$ cat config.mk
export PLATFORM = asap7
export DESIGN_NAME = seg7_scan_ctrl
export DESIGN_NICKNAME = d
export VERILOG_FILES = /design/src/rtl/seg7_scan_ctrl.sv
export SDC_FILE = /design/constraint.sdc
export NUM_CORES = 1
export LEC_CHECK = 0
export BUFFER_PORTS_ARGS = -buffer_cell BUFx2_ASAP7_75t_R
export CAP_MARGIN = 10
export CELL_PAD_IN_SITES_DETAIL_PLACEMENT = 0
export CELL_PAD_IN_SITES_GLOBAL_PLACEMENT = 2
export CORE_MARGIN = 2.5
export CORE_UTILIZATION = 35
export CORNER = TC
export CTS_CLUSTER_SIZE = 25
export DETAILED_ROUTE_END_ITERATION = 7
export PLACE_DENSITY = 0.91
export SLEW_MARGIN = 20
export SYNTH_ARGS = -nofsm -noshare
export SYNTH_HDL_FRONTEND = slang
export SYNTH_SLANG_ARGS = --single-unit
$ cat constraint.sdc
# times in ps, capacitances in fF
create_clock -name clk -period 575 [get_ports clk]
set_input_delay 115 -clock clk [delete_from_list [all_inputs] [get_ports clk]]
set_output_delay 115 -clock clk [all_outputs]
set_load 0.5 [all_outputs]
$ cat src/rtl/seg7_scan_ctrl.sv
// Bus-mapped 8-digit common-anode hex display: latches the last CPU store and
// scans one nibble per SCAN_DIV clocks, with optional leading-zero blanking.
module seg7_scan_ctrl #(
    parameter int SCAN_DIV = 100000
) (
    input  logic        clk,
    input  logic        rst,
    input  logic        seg7_we,
    input  logic [31:0] cpuseg7_data,
    input  logic        blank_en,
    output logic [31:0] disp_data,
    output logic [7:0]  disp_an,
    output logic [7:0]  disp_seg
);
    localparam int               CNT_W    = (SCAN_DIV > 1) ? $clog2(SCAN_DIV) : 1;
    localparam logic [CNT_W-1:0] CNT_LAST = CNT_W'(SCAN_DIV - 1);

    logic [CNT_W-1:0] cnt;
    logic [2:0]       idx;
    logic [7:0][3:0]  nibs;
    logic [3:0]       nib;
    logic             blank;
    logic [7:0]       seg_next;

    function automatic logic [7:0] hex2seg(input logic [3:0] v);
        logic [7:0] s;
        case (v)
            4'h0: s = 8'hC0;
            4'h1: s = 8'hF9;
            4'h2: s = 8'hA4;
            4'h3: s = 8'hB0;
            4'h4: s = 8'h99;
            4'h5: s = 8'h92;
            4'h6: s = 8'h82;
            4'h7: s = 8'hF8;
            4'h8: s = 8'h80;
            4'h9: s = 8'h90;
            4'hA: s = 8'h88;
            4'hB: s = 8'h83;
            4'hC: s = 8'hC6;
            4'hD: s = 8'hA1;
            4'hE: s = 8'h86;
            default: s = 8'h8E;
        endcase
        return s;
    endfunction

    assign nibs = disp_data;
    assign nib  = nibs[idx];

    // Digit 0 always shows, so an all-zero word still reads "0".
    assign blank    = blank_en && (idx != 3'd0) && ((disp_data >> {idx, 2'b00}) == 32'd0);
    assign seg_next = blank ? 8'hFF : hex2seg(nib);

    always_ff @(posedge clk) begin
        if (rst) begin
            disp_data <= 32'd0;
            cnt       <= '0;
            idx       <= 3'd0;
            disp_an   <= 8'hFF;
            disp_seg  <= 8'hFF;
        end else begin
            if (seg7_we)
                disp_data <= cpuseg7_data;
            if (cnt == CNT_LAST) begin
                cnt <= '0;
                idx <= idx + 3'd1;
            end else begin
                cnt <= cnt + 1'b1;
            end
            // Outputs use pre-edge idx/data, so the anode lags idx by one cycle.
            disp_an  <= ~(8'b1 << idx);
            disp_seg <= seg_next;
        end
    end
endmodule
=== Word-level counts from Yosys, hierarchy flattened ===
Memory sizes are Yosys's and may differ from the RTL's. A register that Yosys moved wholly into a read port is not among the register bits.
Index checks and enable logic that the tools add are counted.

* Register bits: 68
* ROM bits: 112
* Input bits: 36
* Output and inout bits: 48
* Word-level logic and storage cells: 21
* Memories: 1

* Add/sub/neg operators: 2
* Order comparisons: 1
* Equality and inequality tests: 1
* Shift operators: 2
* Mux-type cells: 2
* Bitwise gates (word level): 1
* Reductions and logical operators: 6

{| class="wikitable"
|+ Memories
! memory !! depth !! bits a word !! rd ports !! clocked after memory_dff !! write ports !! RTL line !! source
|-
| (no name shown) || 16 || 7 || 1 || 1 || 0 || 27 || <nowiki>case (v)</nowiki>
|}

{| class="wikitable"
|+ Operator list
! kind !! count
|-
| logical NOT 32 bit || 1
|-
| >> shifter 32 x 5 -> 32 bit || 1
|-
| adder 17 x 1 -> 17 bit (second input constant) || 1
|-
| equality test 17 bit (second input constant) || 1
|-
| binary-select mux 4 bit (select 3 bit) || 1
|-
| inverter 8 bit || 1
|-
| left shift 1 x 3 -> 8 bit (first input constant) || 1
|-
| less-than comparator 3 x 4 -> 1 bit (second input constant) || 1
|-
| 2-to-1 mux 4 bit || 1
|-
| OR reduction 2 bit || 2
|-
| adder 3 x 1 -> 3 bit (second input constant) || 1
|-
| nonzero test 3 bit || 1
|-
| logical AND 1 bit || 2
|}

=== Depth between registers and ports, before layout ===
Gate-level depths: netlist (run 1).

* Depth in word-level cells: 4
* Depth in mapped cells: 9
* Gate-level depth less buffers: 7

=== Worst setup path after synthesis (run 1) ===
Ideal clock, no wire load.

* Path type: register -> register
* Start: register cnt[0]
* End: register cnt[16]
* Data arrival time: 354.6 ps
* Required time: 560.1 ps
* Slack: 205.4 ps
* Cell stages (with the launch flop): 8
* Buffers on the path: 0
* Cell sequence: DFFHQNx1 > OR5x1 > OR4x1 > OR4x1 > OR3x1 > OR4x1 > XNOR2x1 > AND2x4

* Longest elaborated chain between the ends: 2
* Elaborated cells between the ends (all ways): 3

{| class="wikitable"
|+ RTL lines
! element !! RTL line !! source
|-
| from (decl) || 18 || <nowiki>logic [CNT_W-1:0] cnt;</nowiki>
|-
| from (signal assigned) || 69 || <nowiki>cnt <= cnt + 1'b1;</nowiki>
|-
| branches (longest 2 deep; another with adder 17 x 1 -> 17 bit) || - ||
|}

Several ways; the timed one is not identified.
A chain may end at the register's enable or synchronous reset.

=== Worst setup path in the final report (run 1) ===
* Start: register idx[1]
* End: register disp_seg[3]

* Longest elaborated chain between the ends: 4
* Elaborated cells between the ends (all ways): 8

{| class="wikitable"
|+ RTL lines
! element !! RTL line !! source
|-
| from (decl) || 19 || <nowiki>logic [2:0] idx;</nowiki>
|-
| from (signal assigned) || 67 || <nowiki>idx <= idx + 3'd1;</nowiki>
|-
| >> shifter 32 x 5 -> 32 bit / nonzero test 3 bit (equally long branches) || 52 || <nowiki>assign blank = blank_en && (idx != 3'd0) && ((disp_data >> {idx, 2'b00}) == 32'd0);</nowiki>
|-
| logical NOT 32 bit / logical AND 1 bit (equally long branches) || 52 ||
|-
| logical AND 1 bit || 52 ||
|-
| OR reduction 2 bit (no line) || - ||
|-
| to (decl) || 13 || <nowiki>output logic [7:0] disp_seg</nowiki>
|}

Parallel ways exist; a longest one is shown, timed or not. The select of a mux whose other input is x is not followed.

==> results of run 1 <==
[registers in the layout, indices dropped and copies added (netlist names)]
signal and flops:
disp_data 32, cnt 17, disp_an 8, disp_seg 7, idx 3
[cell families (layout without fill, tap and decap cells)]
kind of cell | after synthesis | count (layout) | share of synthesized area, %
flops | 67 | 67 | 39.53
fa+ha+maj | 1 | 1 | 0.2655
buf+inv | 112 | 189 | 11.33
other cells | 1 | 1 | 0.08850
simple gates | 150 | 150 | 27.67
xor+xnor | 8 | 8 | 2.625
compound gates | 82 | 82 | 18.50
[area by class of cell]
class / count / area, sq um
well taps: 86 / 2.508
repair buffers: 85 / 6.240
fillers: 688 / 78.86
clock buffers: 12 / 1.677
tie cells: 1 / 0.04374
flip-flops and latches: 67 / 19.54
multi-input cells: 241 / 24.25
clock inverters: 4 / 0.3353
inverters: 88 / 3.849
[final timing paths]
| path | endpoint | slack [ps] | cells past startpoint |
|---|---|---|---|
| worst max-delay path | disp_seg[3] | 154 | 7 |
| worst min-delay path | cnt[4] | 67 | 2 |
| worst max register to register | disp_seg[3] | 154 | 7 |
| worst min register to register | cnt[4] | 67 | 2 |
[power by group]
part | total, W | switching (W) | internal [W]
logic | 0.0000502 | 0.0000223 | 0.0000278
registers | 0.000150 | 0.00000526 | 0.000145
clock network | 0.000112 | 0.0000530 | 0.0000590
total | 0.000312 | 0.0000806 | 0.000231
[synth_stat cells]
| cell type | count | share of area [%] |
|---|---|---|
| XNOR2x1 | 1 | 0.35 |
| DFFHQNx1 | 67 | 40 |
| AOI21x1 | 2 | 0.47 |
| AO21x1 | 26 | 4.6 |
| NAND2x1 | 47 | 8.3 |
| AOI22x1 | 5 | 1.5 |
| MAJx2 | 1 | 0.27 |
| OA211x2 | 36 | 8.5 |
| AO221x1 | 3 | 0.88 |
| OR5x1 | 1 | 0.24 |
| AO32x1 | 2 | 0.47 |
| BUFx2 | 24 | 3.5 |
| XOR2x2 | 3 | 0.97 |
| OA22x2 | 1 | 0.29 |
| AND2x4 | 1 | 0.29 |
| OAI21x1 | 3 | 0.71 |
| AND4x1 | 9 | 1.9 |
| NOR2x1 | 7 | 1.2 |
| AO22x1 | 1 | 0.27 |
| XNOR2x2 | 4 | 1.3 |
| OR4x1 | 6 | 1.2 |
| AND2x2 | 29 | 5.1 |
| TIEHIx1 | 1 | 0.088 |
| NOR3x1 | 1 | 0.32 |
| AND5x1 | 6 | 1.4 |
| AOI221x1 | 1 | 0.41 |
| INVx1 | 88 | 7.8 |
| OR2x2 | 7 | 1.2 |
| AND3x1 | 22 | 3.9 |
| OA21x2 | 2 | 0.41 |
| OR3x1 | 14 | 2.5 |
[routing by layer]
metal	part of all wire, %	routed length (um)	GRT usage [%]	vias to the layer above
M1	-	-	-	1520
M2	38	415	9.410	1848
M3	40	432	7.320	206
M4	17	182	4.218	55
M5	5.6	61	2.242	0
M6	0	0	0	0
M7	0	0	0	-
[worst reg2reg max path: stages (launching register included)]
cell,delay [ps]
DFFHQNx1,101
INVx1,77
AND2x2,50
AO22x1,33
AO221x1,58
AND4x1,29
OA22x2,33
AO221x1,35
[per-stage QoR]
step / cell area [sq um] / power (W) / util (%)
final: 58.44 / 0.0003120 / 42.56
after global routing: 58.44 / 0.0003214 / 42.56
after CTS: 58.44 / 0.0003135 / 42.56
after detailed placement: 56.42 / 0.0002062 / 41.10
after global placement: 56.42 / 0.0002059 / 41.10
after floorplan: 49.43 / 0.0001912 / -
==> flow_summary_export.csv, run 1 <==
group,metric,value,unit
clock_network,cts_tree,"done",
setup_path,cp-end-kind,"register",
timing,holdWs,67.37,ps
global_routing,grtUsageTotal,4.636,%
logic_synthesis,seq_area_frac_synth,39.53,%
global_routing,overflow,0,
power,ir_drop,0.002028,V
routing,routed_wl,1091,um
logic_synthesis,ys_warn_count,1,
power,powerDensity,5340,nW/um^2
clock_network,htree_levels,3,
timing,slew_violations,0,
setup_path,slowest_delay,101,ps
floorplan,rows,43,
placement,portBuffers,82,
global_routing,grt_pass1_wl,1680,um
clock_network,cts-buffers-inserted,9,
global_routing,grt_max_degree,44,
clock_network,clock_latency,65,ps
timing,max-slew-margin-rel,45.08,%
cells_and_area,mostFrequentLayoutCell,"INVx1",
routing,drtPass1Iterations,6,
timing,layout_min_cycle_time,420.5,ps
clock_network,cts_resized,0,
power,power_leakage,49.74,nW
timing,fmax,2378,MHz
cells_and_area,diodes,0,
hold_path,hold_class,"register to register",
routing,drt_iter0_markers,113,
clock_network,cts_sinks,67,
floorplan,core,137.3,sq um
cells_and_area,areaGrowthSynthToFinish,18.23,%
clock_network,cts_setup_buffers,0,
setup_path,crit_family,"compound AO/OA/AOI/OAI gates",
setup_path,cp.arrival,479,ps
cells_and_area,fin_cells,584,
setup_path,crit_type,"register to register",
cells_and_area,drive_gt1_share,37.15,%
routing,viasPerCell,6.214,
floorplan,io_pins,84,
routing,wl_per_cell,1.868,um
setup_path,slowest_stage,"DFFHQNx1",
routing,antenna_left,0,
setup_path,cp.buffers_inverters,1,
global_routing,grt_pass1_vias,3330,
logic_synthesis,avgSynthCellArea,0.1174,sq um
logic_synthesis,ys_ff_latch,67,
cells_and_area,nets,529,
routing,drc,0,
setup_path,crit_path_frequent_cell,"AO221x1",
clock_network,ctsHoldBuffers,0,
timing,fin_tns_setup,0,ps
placement,gp_congestion,0.5720,
floorplan,die_area,285.0,sq um
timing,final.setup_skew,4.320,ps
cells_and_area,final_cell_mix,"INVx1 (88), BUFx2 (82), DFFHQNx1 (67)",
placement,dp_cells,568,
setup_path,r2r_start,"idx[1]",
setup_path,cp-start-kind,"register",
outcome,status,"complete, no violations",
placement,dp_hpwl,864.3,um
logic_synthesis,yosys.cell_types.count,31,
flow_run,max-cap-violations,0,
setup_path,path_cells,"INVx1, AND2x2, AO22x1, AO221x1, AND4x1, OA22x2, AO221x1",
timing,timing.final.crit_share,73.14,%
logic_synthesis,syn_nets,457,
clock_network,max-clock-path-buffers,2,
floorplan,die_w,16.88,um
routing,vias,3629,
logic_synthesis,syn_inst,421,
timing,tightest_slew,175.8,ps
setup_path,critical_path.startpoint,"idx[1]",
timing,rsz0062_at_grt,"false",
logic_synthesis,synth_area,49.43,sq um
setup_path,critPathMaxFanout,16,
timing,finalHoldViolCount,0,
floorplan,start_util,36.00,%
placement,place_ws,160.0,ps
setup_path,cp.required,634,ps
floorplan,die_y,16.88,um
hold_path,worstHoldStart,"cnt[4]",
timing,finalSetupViolations,0,
timing,layout_setup_ws,154.5,ps
clock_network,path_clk_slew,23,ps
clock_network,root_buffer,"BUFx4",
(Power assumes the default switching activity.)
==> inputs of run 2 (changes only) <==
- CORE_UTILIZATION: 35 -> 31
- PLACE_DENSITY: 0.91 -> 0.86
- clock period: 575 -> 340 ps (I/O delays scaled with it)
==> run 2 against run 1 <==
Sequential share of layout area down 1.4 points. Utilization down 3.5 points. Global-route usage down 0.30 points. Combinational power grew 74%. Count of clock-buffer cells in the layout grew 2. Clock skew shrank 0.49 ps. Highest routed layer unchanged.
==> flow_summary_export.csv, run 2 (synthesis gave the netlist of run 1 again) <==
group,metric,value,unit
outcome,status,"complete, no violations",
setup_path,cp.buffers_inverters,1,
timing,holdWs,30.55,ps
power,power_frac_clock,40.6,%
setup_path,crit_type,"register to register",
timing,finalSetupViolations,0,
cells_and_area,final_area,61.08,sq um
timing,rsz0062_at_grt,"true",
global_routing,overflow,0,
routing,wl_m3,450,um
setup_path,path_cells,"OR5x1, OR4x1, OR4x1, OR3x1, BUFx3, OR2x2, NAND2x1, AND3x1",
floorplan,rows,46,
cells_and_area,nets,549,
clock_network,cts_tree,"done",
routing,wl_per_cell,1.800,um
routing,top_layer_used,"M5",
timing,finalHoldViolCount,0,
clock_network,cts_sinks,67,
power,power_leakage,55.04,nW
power,pwr-share-seq,44.1,%
timing,timing.final.crit_share,98.77,%
routing,m2Wirelength,425,um
timing,tightest_slew,104.5,ps
timing,fmax,2978,MHz
routing,vias,3683,
placement,dp_hpwl,885.9,um
setup_path,cp.required,391,ps
cells_and_area,largest_register_ffs,32,
flow_run,max-cap-violations,0,
routing,drt_iter0_markers,119,
cells_and_area,areaGrowthSynthToFinish,23.57,%
clock_network,path_clk_slew,22,ps
routing,viasPerCell,6.038,
setup_path,crit_family,"simple AND/OR/NAND/NOR gates",
floorplan,die_w,17.63,um
global_routing,grt_pass1_vias,3358,
floorplan,io_pins,84,
routing,antenna_left,0,
setup_path,cp-end-kind,"register",
power,powerDensity,9375,nW/um^2
cells_and_area,fin_cells,610,
setup_path,r2r_start,"cnt[4]",
routing,routed_wl,1098,um
clock_network,clock_latency,63,ps
clock_network,cts-buffers-inserted,9,
cells_and_area,final_cell_mix,"INVx1 (87), BUFx2 (82), DFFHQNx1 (67)",
timing,final.setup_skew,3.833,ps
placement,place_ws,-7.469,ps
cells_and_area,mostFrequentLayoutCell,"INVx1",
timing,layout_min_cycle_time,335.8,ps
routing,drc,0,
placement,gp_congestion,0.5898,
placement,post_dp_cell_area,58.20,sq um
hold_path,hold_class,"input port to register",
floorplan,start_util,31.63,%
setup_path,slowest_stage,"DFFHQNx1",
clock_network,htree_levels,3,
setup_path,critPathMaxFanout,5,
power,ir_drop,0.002387,V
cells_and_area,drive_gt1_share,39.96,%
floorplan,core,156.3,sq um
cells_and_area,largest_register,"disp_data",
floorplan,die_y,17.63,um
power,combPwrFrac,15.3,%
cells_and_area,fillCellCount,804,
setup_path,critical_path.startpoint,"cnt[4]",
clock_network,max-clock-path-buffers,2,
placement,portBuffers,82,
floorplan,die_area,310.7,sq um
routing,drtPass1Iterations,4,
timing,slew_violations,0,
global_routing,grt_max_degree,65,
clock_network,root_buffer,"BUFx4",
power,p_sw,0.0001341,W
setup_path,crit_path_frequent_cell,"OR4x1",
setup_path,cp.arrival,387,ps
power,p_sw_share,23.42,%
cells_and_area,diodes,0,
global_routing,grtUsageTotal,4.333,%
placement,dp_cells,591,
power,p_int,0.0004385,W
routing,wl_m4,159,um
setup_path,cp-start-kind,"register",
setup_path,slowest_delay,56,ps
global_routing,grt_pass1_wl,1700,um
hold_path,worstHoldStart,"rst",
cells_and_area,reg_top3,"disp_data: 32 flops, cnt: 17 flops, disp_an: 8 flops",
timing,max-slew-margin-rel,67.35,%
timing,layout_setup_ws,4.165,ps
==> run 2: cell count changes in the layout (fill, tap and decap cells not counted), sizes merged <==
cell,before,now
BUF,97,119
INV,92,90
==> run 2: layout make-up <==
class,count,area (sq um),area share (%)
clock buffers,14,2.406,3.939
clock inverters,2,0.1750,0.2865
inverters,88,3.864,6.326
multi-input cells,241,24.26,39.72
flip-flops and latches,67,19.54,31.99
well taps,92,2.683,4.392
tie cells,1,0.04374,0.07162
repair buffers,105,8.106,13.27
==> run 2: timing repair <==
item | in CTS | in global routing
setup endpoints to repair | 1 | 7
pin swaps | 2 | 1
setup buffers | 1 | 2
hold buffers | 0 | 0
gates resized for setup | 0 | 2
==> run 2: path summary, 6_finish.rpt <==
check	end	slack, ps	depth (start not counted)
worst max register to register	cnt[14]	4	8
worst min register to register	cnt[7]	70	2
worst max-delay path	cnt[14]	4	8
worst min-delay path	idx[1]	31	2
==> run 2: per-stage QoR <==
stage	util, %	total power, W	TNS [ps]
finish	39.08	0.0005726	0
detailed placement	37.25	0.0003503	-7.858
global placement	37.25	0.0003499	-3.410
floorplan	-	0.0003232	-70.12
global route	39.08	0.0005904	-3.152
CTS	38.95	0.0005765	0
==> run 2: layer usage <==
layer  vias to the layer above  track usage, %
M1                        1560               -
M2                        1848           8.904
M3                         224           7.388
M4                          51           3.206
M5                           0           1.946
M6                           0               0
M7                           -               0
==> run 2: power groups by stage <==
stage               logic [W]  registers [W]  clock network (W)
floorplan           0.0000621       0.000261                  0
global placement    0.0000878       0.000262                  0
detailed placement  0.0000882       0.000262                  0
CTS                 0.0000884       0.000253           0.000235
global route        0.0000931       0.000254           0.000244
finish              0.0000874       0.000253           0.000233
